**src/rtl/otp_decryptor_if.sv**
```systemverilog
// Valid/ready word stream used for the key, ciphertext and plaintext ports.
interface otp_decryptor_if #(
  parameter int DATA_W = 8
);
  logic              valid;
  logic              ready;
  logic [DATA_W-1:0] data;

  modport master (
    output valid,
    output data,
    input  ready
  );

  modport slave (
    input  valid,
    input  data,
    output ready
  );
endinterface

```
**src/rtl/otp_decryptor.sv**
```systemverilog
// One-time-pad decryptor: ciphertext XOR next unused word of a circular pad.
// OTP_ZEROIZE_EN: wipe each pad slot as it is consumed and the whole pad on reset.
module otp_decryptor #(
  parameter  int DATA_W    = 8,
  parameter  int KEY_DEPTH = 16,
  localparam int PW        = $clog2(KEY_DEPTH),
  localparam int CW        = $clog2(KEY_DEPTH + 1)
) (
  input  logic                   clk,
  input  logic                   reset,
  otp_decryptor_if.slave         key_if,
  otp_decryptor_if.slave         ct_if,
  otp_decryptor_if.master        pt_if,
  output logic [CW-1:0]          key_count,
  output logic                   starved
);

  typedef enum logic [1:0] {
    EMPTY,
    PARTIAL,
    FULL
  } occ_e;

  occ_e              occ_q, occ_d;
  logic [PW-1:0]     wr_ptr_q, rd_ptr_q;
  logic [CW-1:0]     cnt_q, cnt_d;
  logic              pt_valid_q, pt_valid_d;
  logic [DATA_W-1:0] pt_data_q, pt_data_d;
  logic              starved_q;
  logic [DATA_W-1:0] key_q [KEY_DEPTH];

  logic wr_en;
  logic fire;

  assign key_if.ready = (occ_q != FULL);
  assign ct_if.ready  = (occ_q != EMPTY) &&
                        (!pt_valid_q || pt_if.ready);

  assign wr_en = key_if.valid && key_if.ready;
  assign fire  = ct_if.valid && ct_if.ready;

  always_comb begin
    cnt_d = cnt_q;
    unique case (1'b1)
      (wr_en && !fire): cnt_d = cnt_q + CW'(1);
      (fire && !wr_en): cnt_d = cnt_q - CW'(1);
      default: ;
    endcase
  end

  always_comb begin
    occ_d = PARTIAL;
    unique case (1'b1)
      (cnt_d == '0):             occ_d = EMPTY;
      (cnt_d == CW'(KEY_DEPTH)): occ_d = FULL;
      default: ;
    endcase
  end

  // A fire while draining reloads the register, keeping full throughput.
  always_comb begin
    pt_valid_d = pt_valid_q;
    pt_data_d  = pt_data_q;
    if (fire) begin
      pt_valid_d = 1'b1;
      pt_data_d  = ct_if.data ^ key_q[rd_ptr_q];
    end else if (pt_if.ready) begin
      pt_valid_d = 1'b0;
    end
  end

  always_ff @(posedge clk) begin
    if (reset) begin
      occ_q      <= EMPTY;
      wr_ptr_q   <= '0;
      rd_ptr_q   <= '0;
      cnt_q      <= '0;
      pt_valid_q <= 1'b0;
      pt_data_q  <= '0;
      starved_q  <= 1'b0;
    end else begin
      occ_q      <= occ_d;
      cnt_q      <= cnt_d;
      pt_valid_q <= pt_valid_d;
      pt_data_q  <= pt_data_d;
      if (wr_en) wr_ptr_q <= wr_ptr_q + PW'(1);
      if (fire)  rd_ptr_q <= rd_ptr_q + PW'(1);
      if (ct_if.valid && cnt_q == '0) starved_q <= 1'b1;
    end
  end

`ifdef OTP_ZEROIZE_EN
  always_ff @(posedge clk) begin
    if (reset) begin
      for (int i = 0; i < KEY_DEPTH; i++) key_q[i] <= '0;
    end else begin
      if (wr_en) key_q[wr_ptr_q] <= key_if.data;
      if (fire)  key_q[rd_ptr_q] <= '0;
    end
  end
`else
  always_ff @(posedge clk) begin
    if (!reset && wr_en) key_q[wr_ptr_q] <= key_if.data;
  end
`endif

  assign pt_if.valid = pt_valid_q;
  assign pt_if.data  = pt_data_q;
  assign key_count   = cnt_q;
  assign starved     = starved_q;

endmodule

```
**src/flat_wrapper.sv**
```systemverilog
// flat-port wrapper written by rule: the top's interface ports become plain ports
module otp_decryptor_flat 
#(
  parameter  int DATA_W    = 8,
  parameter  int KEY_DEPTH = 16,
  localparam int PW        = $clog2(KEY_DEPTH),
  localparam int CW        = $clog2(KEY_DEPTH + 1)
)
  (clk, reset, key_count, starved, key_if_valid, key_if_data, key_if_ready, ct_if_valid, ct_if_data, ct_if_ready, pt_if_valid, pt_if_data, pt_if_ready);
  otp_decryptor_if #(.DATA_W(DATA_W)) key_if_i ();
  otp_decryptor_if #(.DATA_W(DATA_W)) ct_if_i ();
  otp_decryptor_if #(.DATA_W(DATA_W)) pt_if_i ();
  input  logic clk;
  input  logic reset;
  output logic [CW-1:0] key_count;
  output logic starved;
  input wire logic [$bits(key_if_i.valid)-1:0] key_if_valid;
  input wire logic [$bits(key_if_i.data)-1:0] key_if_data;
  output wire logic [$bits(key_if_i.ready)-1:0] key_if_ready;
  input wire logic [$bits(ct_if_i.valid)-1:0] ct_if_valid;
  input wire logic [$bits(ct_if_i.data)-1:0] ct_if_data;
  output wire logic [$bits(ct_if_i.ready)-1:0] ct_if_ready;
  output wire logic [$bits(pt_if_i.valid)-1:0] pt_if_valid;
  output wire logic [$bits(pt_if_i.data)-1:0] pt_if_data;
  input wire logic [$bits(pt_if_i.ready)-1:0] pt_if_ready;
  assign key_if_i.valid = key_if_valid;
  assign key_if_i.data = key_if_data;
  assign key_if_ready = key_if_i.ready;
  assign ct_if_i.valid = ct_if_valid;
  assign ct_if_i.data = ct_if_data;
  assign ct_if_ready = ct_if_i.ready;
  assign pt_if_valid = pt_if_i.valid;
  assign pt_if_data = pt_if_i.data;
  assign pt_if_i.ready = pt_if_ready;
  otp_decryptor #(.DATA_W(DATA_W), .KEY_DEPTH(KEY_DEPTH)) u_core (.clk(clk), .reset(reset), .key_if(key_if_i), .ct_if(ct_if_i), .pt_if(pt_if_i), .key_count(key_count), .starved(starved));
endmodule
```
**config.mk**
```make
export PLATFORM = asap7
export DESIGN_NAME = otp_decryptor_flat
export DESIGN_NICKNAME = d
export VERILOG_FILES = /design/src/rtl/otp_decryptor_if.sv /design/src/rtl/otp_decryptor.sv /design/src/flat_wrapper.sv
export SDC_FILE = /design/constraint.sdc
export NUM_CORES = 1
export LEC_CHECK = 0
export ABC_AREA = 1
export BUFFER_PORTS_ARGS = -buffer_cell BUFx3_ASAP7_75t_R
export CAP_MARGIN = 10
export CORE_ASPECT_RATIO = 1.5
export CORE_MARGIN = 1.2
export CORE_UTILIZATION = 60
export CORNER = BC
export CTS_CLUSTER_SIZE = 10
export DETAILED_ROUTE_END_ITERATION = 8
export PLACE_DENSITY = 0.8
export SETUP_SLACK_MARGIN = 20.0
export SLEW_MARGIN = 40
export SYNTH_ARGS = -nofsm -noshare
export SYNTH_HDL_FRONTEND = slang
export SYNTH_SLANG_ARGS = --single-unit
```
**constraint.sdc**
```tcl
# times in ps, capacitances in fF
create_clock -name clk -period 440 [get_ports clk]
set_input_delay 66 -clock clk [delete_from_list [all_inputs] [get_ports clk]]
set_output_delay 66 -clock clk [all_outputs]
set_load 1 [all_outputs]
```
* After elaboration in Yosys (flattened, before gate mapping) *
Memory sizes are Yosys's and may differ from the RTL's. A register that Yosys moved wholly into a read port is not among the register bits.
Index checks and enable logic that the tools add are counted.

word-level totals
  bits in registers = 25
  bits in latches = 0
  RAM bits = 128
  ROM bits = 0
  input port bits = 21
  output and inout port bits = 17
  memories kept = 1

memory list
  memory        depth  width  read ports  clocked after Yosys merged registers in  write ports  line                 RTL
  u_core.key_q  16     8      1           1                                        1            otp_decryptor.sv:30  logic [DATA_W-1:0] key_q [KEY_DEPTH];

cells by class
  add/sub/neg operators = 4
  multipliers = 0
  divide/modulo/power cells = 0
  $lt $le $gt $ge = 0
  equality and inequality tests = 2
  shift operators = 0
  muxes and demuxes = 8
  bitwise gates (word level) = 1
  reductions and logical operators = 16

operators with widths
  cell                 number
  $logic_not 5->1      2
  $pmux 5 s2           1
  $add 4x1->4 const B  2
  $mux 4               2
  $xor 8x8->8          1
  $logic_and 1x1->1    7
  $add 5x1->5 const B  1
  $eq 5x5->1 const B   1
  $sub 5x1->5 const B  1
  $logic_not 1->1      4
  $mux 1               4
  $pmux 2 s2           1
  $reduce_bool 2->1    2
  $ne 2x2->1 const B   1
  $logic_or 1x1->1     1

* Depth between registers and ports, before layout *
Gate-level depths: netlist (run 1).

  word-level depth = 9
  mapped depth = 12

* Least setup slack after synthesis (run 1) *
Ideal clock, no wire load.

  path type = input -> register
  from = input port pt_if_ready
  to = register u_core.occ_q[1]
  setup time = 10.9 ps
  arrival time = 254.7 ps
  data required time = 429.1 ps
  slack = 174.3 ps
  stages = 12
  cell sequence = NOR2x1 > INVx1 > NAND3x1 > NOR2x2 > FAx1 > INVx1 > NAND2x1 > NAND2x1 > XOR2x2 > NOR2x1 > NAND2x1 > NOR2x1

on the way
  word-level cells in the longest chain between the ends = 8
  elaborated cells on any way between the ends = 10
  classes of those cells = 1 x eq/ne; 2 x mux; 7 x reduce/logical

ends and longest elaborated chain
  element                                               line                                      RTL
  start: declaration                                    flat_wrapper.sv:25                        input wire logic [$bits(pt_if_i.ready)-1:0] pt_if_ready;
  $logic_or 1x1->1 (*)                                  otp_decryptor.sv:37                       (!pt_valid_q || pt_if.ready);
  $logic_and 1x1->1 (*)                                 otp_decryptor.sv:36                       assign ct_if.ready = (occ_q != EMPTY) &&
  $logic_and 1x1->1 (*)                                 otp_decryptor.sv:40                       assign fire = ct_if.valid && ct_if.ready;
  $logic_not 1->1                                       otp_decryptor.sv:45                       (wr_en && !fire): cnt_d = cnt_q + CW'(1);
  $logic_and 1x1->1                                     otp_decryptor.sv:45
  $pmux 5 s2 (*)                                        otp_decryptor.sv:44                       unique case (1'b1)
  $eq 5x5->1 / $logic_not 5->1 (equally long branches)  otp_decryptor.sv:55, otp_decryptor.sv:54
  $pmux 2 s2 (*)                                        otp_decryptor.sv:53                       unique case (1'b1)
  end signal: assignment                                otp_decryptor.sv:74                       occ_q <= EMPTY;
  end signal: assignment                                otp_decryptor.sv:82                       occ_q <= occ_d;
  end: declaration                                      otp_decryptor.sv:24                       occ_e occ_q, occ_d;

Every way passes the cells marked *; elsewhere a longest branch is shown, timed or not.
A chain may end at the register's enable or synchronous reset.

* Final worst setup path (run 1) *
  from = register u_core.pt_valid_q, in the netlist u_core.pt_if.valid
  to = register u_core.occ_q[1]

on the way
  word-level cells in the longest chain between the ends = 9
  elaborated cells on any way between the ends = 11
  classes of those cells = 1 x eq/ne; 2 x mux; 8 x reduce/logical

ends and longest elaborated chain
  element                                               line                                      RTL
  start: declaration                                    otp_decryptor.sv:27                       logic pt_valid_q, pt_valid_d;
  start signal: assignment                              otp_decryptor.sv:84                       pt_valid_q <= pt_valid_d;
  $logic_not 1->1 (*)                                   otp_decryptor.sv:37
  $logic_or 1x1->1 (*)                                  otp_decryptor.sv:37
  $logic_and 1x1->1 (*)                                 otp_decryptor.sv:36
  $logic_and 1x1->1 (*)                                 otp_decryptor.sv:40
  $logic_not 1->1                                       otp_decryptor.sv:45
  $logic_and 1x1->1                                     otp_decryptor.sv:45
  $pmux 5 s2 (*)                                        otp_decryptor.sv:44
  $eq 5x5->1 / $logic_not 5->1 (equally long branches)  otp_decryptor.sv:55, otp_decryptor.sv:54
  $pmux 2 s2 (*)                                        otp_decryptor.sv:53

Marks and branches as above.

==> results of run 1 <==
## stage by stage
stage                     hold slack (ps)  setup slack [ps]  total power (uW)  util (%)  cells
after floorplan                      43.3               174               926         -    898
after global placement               44.2               127               962      63.2   1008
after detailed placement             44.1               120               972      63.6   1010
after CTS                            16.2               160              1620      67.4   1042
after global routing                 14.2               148              1650      67.4   1042
final                                17.4               157              1620      67.4   1042
## cell families after synthesis
family / share of synthesized area (%)
xor gates and xnor gates: 0.283
and+or+nand+nor: 23.7
adders and majority gates: 0.180
buffers and inverters: 6.99
AOI/OAI and AO/OA: 28.5
DFF: 40.3
## per-layer routing
layer,GRT usage (%),vias to the layer above,wire [um]
M2,22.1,4090,785
M6,0,2,0
M5,2.55,2,48
M7,0,-,2
M1,-,2929,-
M3,23.4,360,1170
M4,2.27,32,161
## registers in the layout, indices dropped and copies added (netlist names), named ones only
register            count
u_core.pt_if.valid      1
u_core.starved          1
u_core.rd_ptr_q         4
u_core.wr_ptr_q         4
u_core.occ_q            2
u_core.key_q          128
u_core.key_count        5
u_core.pt_if.data       8
## power by group
part / leakage, uW / switching (uW) / internal (uW)
Sequential: 0.0225 / 32.9 / 619
Clock: 0.00681 / 225 / 435
Combinational: 0.0519 / 160 / 144
## final timing paths
check | from | end | slack, ps | cells past startpoint
hold / removal | ct_if_data[4] | u_core.pt_if.data[4]$_SDFFE_PP0P_ | 17 | 3
setup / recovery | u_core.pt_if.valid$_SDFFE_PP0P_ | u_core.occ_q[1]$_SDFF_PP0_ | 157 | 13
hold reg to reg | u_core.rd_ptr_q[3]$_SDFFE_PP0P_ | flip-flop | 43 | 1
setup reg to reg | u_core.pt_if.valid$_SDFFE_PP0P_ | u_core.occ_q[1]$_SDFF_PP0_ | 157 | 13
## worst max-delay path, stage by stage (launching register included)
cell and delay, ps:
DFFHQNx1_ASAP7_75t_R 40, NOR2x1_ASAP7_75t_R 16, INVx1_ASAP7_75t_R 15, NAND3x1_ASAP7_75t_R 11, BUFx3_ASAP7_75t_R 30, NOR2x2_ASAP7_75t_R 23, FAx1_ASAP7_75t_R 39, INVx1_ASAP7_75t_R 13
NAND2x1_ASAP7_75t_R 15, NAND2x1_ASAP7_75t_R 9, XOR2x2_ASAP7_75t_R 26, NOR2x1_ASAP7_75t_R 13, NAND2x1_ASAP7_75t_R 12, NOR2x1_ASAP7_75t_R 9
## final cells by class
| class | instances | area (um^2) |
|---|---|---|
| Clock buffer | 27 | 6.58 |
| Clock inverter | 5 | 0.481 |
| Fill cell | 964 | 60.0 |
| Inverter | 82 | 3.65 |
| Multi-Input combinational cell | 606 | 59.8 |
| Sequential cell | 157 | 45.8 |
| Tap cell | 122 | 3.56 |
| Timing Repair Buffer | 43 | 4.23 |
## layout by cell type (no fill, tap or decap), types with 2 or more instances in the layout
| cell type | Yosys | final |
|---|---|---|
| AND2x2_ASAP7_75t_R | 6 | 6 |
| AND3x1_ASAP7_75t_R | 8 | 8 |
| AND3x4_ASAP7_75t_R | 4 | 4 |
| AO21x1_ASAP7_75t_R | 100 | 100 |
| AOI21x1_ASAP7_75t_R | 60 | 60 |
| BUFx10_ASAP7_75t_R | 0 | 16 |
| BUFx24_ASAP7_75t_R | 0 | 6 |
| BUFx3_ASAP7_75t_R | 10 | 40 |
| BUFx4f_ASAP7_75t_R | 0 | 3 |
| DFFHQNx1_ASAP7_75t_R | 157 | 156 |
| INVx1_ASAP7_75t_R | 80 | 79 |
| INVx2_ASAP7_75t_R | 1 | 2 |
| INVx3_ASAP7_75t_R | 1 | 2 |
| INVx5_ASAP7_75t_R | 0 | 4 |
| NAND2x1_ASAP7_75t_R | 127 | 127 |
| NAND2x2_ASAP7_75t_R | 16 | 16 |
| NAND3x1_ASAP7_75t_R | 4 | 4 |
| NOR2x1_ASAP7_75t_R | 104 | 104 |
| NOR2x2_ASAP7_75t_R | 2 | 2 |
| OA21x2_ASAP7_75t_R | 123 | 123 |
| OAI21x1_ASAP7_75t_R | 35 | 35 |
| OR2x2_ASAP7_75t_R | 9 | 9 |
| OR4x1_ASAP7_75t_R | 2 | 2 |
| XOR2x2_ASAP7_75t_R | 2 | 2 |
==> flow_results.org, run 1 <==
** Synth
- Proportion of netlist area held by the largest area contributor :: 40.3%
- Counting instances in the post-synthesis netlist gives the leading cell types as DFFHQNx1_ASAP7_75t_R, NAND2x1_ASAP7_75t_R, OA21x2_ASAP7_75t_R.
- Synthesized area :: 113 um^2
- Number of nets in the synthesized netlist :: 920
- Of all flip-flops after synthesis, the portion carrying an async set or reset was 0%.
- Syn avg cell area :: 0.126 um^2
- The most common cell in the synthesized netlist is DFFHQNx1_ASAP7_75t_R.
- Counting flops and latches in the post-synthesis netlist gives 157.
- Main synth FF type :: DFFHQNx1_ASAP7_75t_R
- Synthesis produced a netlist whose cell count is 898.
- For this run, the number of Yosys warnings is 1.
- Ranked by total cell area, the synthesized netlist is headed by DFFHQNx1_ASAP7_75t_R, OA21x2_ASAP7_75t_R, NAND2x1_ASAP7_75t_R, NOR2x1_ASAP7_75t_R, AO21x1_ASAP7_75t_R.
- The synthesized design spends more area on one cell type than any other, namely DFFHQNx1_ASAP7_75t_R.
- Sequential cells were found to cover 40.3% of the synthesized design area.
- Number of distinct library cells after synthesis :: 26

** Timing
- Setup violations remaining at the end of the flow were counted as 0.
- After routing, the total negative slack on setup checks comes to 0 ps.
- At the pin with the least slew margin, the transition time is 129 ps.
- Setup repair after global routing missed its margin :: false
- Worst clock skew on the final layout :: 4.27 ps
- Peak Freq :: 3530 MHz
- Slew margin rel. :: 59.6%
- Minimum period implied by the final worst setup slack :: 283 ps
- Number of max-slew violations in the final report :: 0
- The final count of hold timing violations came to 0.
- In the finished design, the share of the clock period the worst path needs comes to 64.4%.

** Route
- After detailed routing, the average wire length per cell comes to 2.08 um.
- After detailed routing, the number of vias per cell comes to 7.12.
- First-iteration detailed-routing DRC count :: 103
- Number of antenna-violating nets in the routed design :: 0
- The final layout contains routed wiring with a total length of 2.16 mm.
- Total via count after detailed routing :: 7415
- The first detailed-routing pass ran for 4 iterations.
- For this run, design rule violations remaining after detail routing come to 0.

** Global routing
- The first global-routing pass estimated 3.48 mm of wire.
- Pin count of the biggest net entering global routing :: 75
- Total track usage :: 10.4%
- Via count of the first global-routing pass :: 7072
- Global routing finished with a remaining overflow of 0.

** Clock tree
- Clock latency on the worst-skew pair, taken at its later pin, is 65 ps.
- In this run, CTS created clock tree buffers numbering 17.
- In this run the number of H-tree levels came out at 4.
- TritonCTS built the clock tree.
- Counting every sink on the clock net gives 157.
- After clock tree synthesis, the clock-pin slew on the worst setup and hold paths is 12 ps.
- Once the clock tree was built, the setup fixing pass inserted 0 buffers.
- Buffers inserted to repair hold after CTS numbered 0.
- Root buffer selected by CTS :: BUFx4_ASAP7_75t_R
- In this run the deepest clock path goes through 2 buffers.
- After clock tree synthesis, the repair step resized 0 gates.

** Place
- Final GP Congestion :: 0.576
- Input/output buffers :: 37
- After detailed placement, the total cell area comes to 117 um^2.
- Detailed placement HPWL :: 1.49 mm

** Final layout
- Total Nets Final :: 929
- Final instance area :: 124 um^2
- Synthesis-to-finish area growth :: 9.31%
- Count of antenna diodes in the layout :: 0
- Share of layout cells above drive strength 1 :: 26.2%

** Floorplanning
- I/O Pins :: 38
- Placeable core area :: 184 um^2
- Die Y :: 19.2 um
- The initialized floorplan defines 61 standard-cell rows.
- Once the floorplan was initialized, standard cells occupied 61.6% of the core.
- The floorplan step defined a die boundary enclosing 262 um^2.
- The die is 13.6 um wide.

** Critical path
- Critical path required time :: 499 ps
- Data arrives at the worst endpoint at 343 ps.
- Peak fanout along the critical path :: 22
- The worst setup path is launched from a flip-flop.
- Crit Path Class :: flip-flop to flip-flop
- Sort of element at the end of the critical path :: flip-flop

** Status
- The flow ran to the end, and the final reports show no timing, DRC or antenna violations.

** Power and ir drop
- Peak ir drop on the vdd network :: 8.26 mV
- Power density over the cells :: 13000 nW/um^2
- For this design the static power due to leakage is 0.0813 uW.

** Flow run
- Number of maximum-capacitance violations :: 0

** Worst hold path
- Worst hold path class :: input port to flip-flop
Power figures use the tool's default switching activity.
==> run 2: changes to the inputs <==
Clock period 440 ps to 300 ps, I/O delays scaled along.
==> run 2 against run 1 <==
Net effect: clock-buffer cell count unchanged; critical path type unchanged; sequential share of layout area increased by 0.42 points; critical path depth decreased by 2; die area unchanged.
==> flow_results.org, run 2 (synthesis gave the netlist of run 1 again) <==
** Route
- Total wirelength of the detailed-routed design :: 2.14 mm (-1.2%)
- Detailed-routed wire length on M4 :: 170 um (+5.6%)
- The detail-routed net length per standard cell was 2.04 um (-1.8%).
- The remaining routing DRC violations is 0 (unchanged).
- M3 Wirelength :: 1.13 mm (-3.0%)
- First-iteration detailed-routing DRC count :: 127 (+23%)
- Total via count after detailed routing :: 7406 (-0.12%)
- The post-route M2 wirelength is 789 um (+0.51%).
- Iteration count of the initial detailed-routing pass :: 4 (unchanged)
- The number of antenna-violating nets in the routed design came to 0 (unchanged).
- Average vias per placed instance :: 7.06 (-0.79%)

** Final layout
- Most flops, register :: u_core.key_q
- Total Nets Final :: 938 (+0.97%)
- The number of antenna cells inserted came to 0 (unchanged).
- Filler Cells Inserted :: 946 (-1.9%)
- The library cells used most frequently in the layout, excluding fill and tap cells, are DFFHQNx1_ASAP7_75t_R, NAND2x1_ASAP7_75t_R, OA21x2_ASAP7_75t_R.
- Count of placed standard cells in the final layout, fillers left out :: 1049 (+0.67%)
- Commonest non-fill, non-tap cell in the layout :: DFFHQNx1_ASAP7_75t_R
- The fraction of layout instances using a drive strength above 1 was 26.8% (+0.56 points).
- Relative to the synthesized area, the layout overhead comes to 8.08%.
- The share of the core filled with cells is 66.6% (-0.76 points).
- The summed area of non-filler cells in the final layout was 123 um^2 (-1.1%).
- The number of flip-flops in the largest register came to 128 (unchanged).

** Clock tree
- The maximum number of buffers from clock root to sink was 2 (unchanged).
- Post-CTS setup buffers :: 0 (unchanged)
- # H-tree levels :: 4 (unchanged)
- Clock insertion delay at the later pin of the skew report :: 63 ps (-2 ps)
- The number of cells upsized or downsized after cts was 0 (unchanged).
- The sink count of the clock tree came to 157 (unchanged).
- Number of hold buffers added after CTS :: 8 (+8)
- Clock-pin slew on the worst setup and hold paths :: 12 ps (about the same)
- Number of buffers created by CTS :: 17 (unchanged)
- CTS tree :: built
- Root buffer selected by CTS :: BUFx4_ASAP7_75t_R

** Global routing
- The total routing usage reported by global routing came to 10.2% (-0.26 points).
- Gr ovfl total :: 0 (unchanged)
- Via count of the first global-routing pass :: 6941 (-1.9%)
- The maximum number of pins on one net before global-route repair came to 75 (unchanged).
- The first-pass GRT wire length was 3.39 mm (-2.4%).

** Power and ir drop
- The total power divided by cell area is 17700 nW/um^2 (+36%).
- The cell leakage power came to 0.0795 uW (-2.2%).
- The maximum vdd ir drop came to 10.6 mV (+28%).

** Floorplanning
- The initial cell density of the core was 61.6% (unchanged).
- The die span in x is 13.6 um (unchanged).
- The number of placed I/O pins is 38 (unchanged).
- The number of rows created at floorplan came to 61 (unchanged).
- The height of the chip is 19.2 um (unchanged).
- Die ar. :: 262 um^2 (unchanged)
- Placeable core area :: 184 um^2 (unchanged)

** Critical path
- The most numerous cell type found on the critical path is NAND2x1_ASAP7_75t_R.
- Critical path, cell by cell :: INVx2 > OAI21x1 > INVx3 > NOR2x2 > FAx1 > INVx1 > NAND2x1 > NAND2x1 > XOR2x2 > NOR2x1 > AOI21x1
- Family with the most delay on the worst path :: simple AND/OR/NAND/NOR gates
- Critical Path Max Stage Delay :: 44 ps (+4 ps)
- Peak fanout along the critical path :: 7 (-68%)
- Sort of element at the end of the critical path :: flip-flop
- Crit Path Class :: flip-flop to flip-flop
- Crit start category :: flip-flop
- Crit path DAT :: 308 ps (-35 ps)
- The combined buffer and inverter count along the critical path is 3 (unchanged).
- Critical path required time :: 352 ps (-147 ps)
- The slowest stage of the critical path is the DFFHQNx1_ASAP7_75t_R cell.

** Timing
- Worst clock skew on the final layout :: 4.18 ps (-0.0914 ps)
- The worst slew margin relative to its limit was 53.5% (-6.1 points).
- Sum Neg Setup Slack :: 0 ps (unchanged)
- The maximum achievable frequency is 3910 MHz (+11%).
- The actual slew at the worst max-slew pin was 149 ps (+19.5 ps).
- Setup repair after global routing left no endpoint under its margin.
- The final period utilization came to 85.1% (+21 points).
- The worst hold margin is 5.07 ps (-12.3 ps).
- The final count of hold timing violations came to 0 (unchanged).
- The final number of setup-violating endpoints was 0 (unchanged).
- Minimum period implied by the final worst setup slack :: 255 ps (-27.7 ps)
- Number of max-slew violations in the final report :: 0 (unchanged)

** Place
- Detailed placement HPWL :: 1.47 mm (-0.75%)
- Input/output buffers :: 37 (unchanged)
- The cell total after placement was 1011 (+0.099%).
- The routability-driven placement congestion ratio was 0.568 (-1.3%).
- The placement-stage cell area came to 117 um^2 (-0.22%).

** Status
- The run finished with clean final reports.

** Flow run
- The max-capacitance violation count was 0 (unchanged).

** Worst hold path
- Worst hold path class :: input port to flip-flop
==> run 2: cell types whose count changed in the layout (fill, tap and decap cells not counted), sizes merged <==
cell  delta
BUF      +9
INV      -2
==> run 2: final cells by class <==
cell class / count / area [um^2] / share of cell area (%)
clock buffer: 27 / 5.12 / 4.17
clock inverter: 3 / 0.219 / 0.178
inverter: 82 / 3.65 / 2.97
multi-input combinational: 606 / 59.8 / 48.7
sequential: 157 / 45.8 / 37.3
tap: 122 / 3.56 / 2.90
timing repair buffer: 52 / 4.55 / 3.71
==> run 2: worst reg2reg max path: stages (launching register included) <==
cell and delay (ps):
DFFHQNx1_ASAP7_75t_R 44, INVx2_ASAP7_75t_R 10, OAI21x1_ASAP7_75t_R 24, INVx3_ASAP7_75t_R 23, NOR2x2_ASAP7_75t_R 20, FAx1_ASAP7_75t_R 37, INVx1_ASAP7_75t_R 13, NAND2x1_ASAP7_75t_R 15
NAND2x1_ASAP7_75t_R 9, XOR2x2_ASAP7_75t_R 26, NOR2x1_ASAP7_75t_R 14, AOI21x1_ASAP7_75t_R 11
==> run 2: final timing paths <==
check,cells past startpoint,start,endpoint,slack [ps]
max,11,u_core.occ_q[0]$_SDFF_PP0_,u_core.occ_q[0]$_SDFF_PP0_,45
min,2,reset,u_core.occ_q[0]$_SDFF_PP0_,5
max reg2reg,11,u_core.occ_q[0]$_SDFF_PP0_,u_core.occ_q[0]$_SDFF_PP0_,45
min reg2reg,2,u_core.key_q[11][7]$_DFFE_PP_,u_core.key_q[11][7]$_DFFE_PP_,45
==> run 2: layer usage <==
layer  track usage (%)  share of wire [%]
M2                22.1                 37
M3                22.3                 53
M5                2.52                2.2
M6                   0                  0
M7                   0                  0
M4                2.29                7.9
==> run 2: power breakdown <==
group	total (uW)	switching, uW	internal [uW]
sequential	957	48.1	908
combinational	444	235	209
clock	768	297	471
total	2170	580	1590
==> run 2: stage by stage <==
step                power, uW  worst slack (ps)
floorplan                1360              55.0
global placement         1410              39.5
detailed placement       1420              36.0
CTS                      2170              45.5
global route             2220              36.3
finish                   2170              44.6
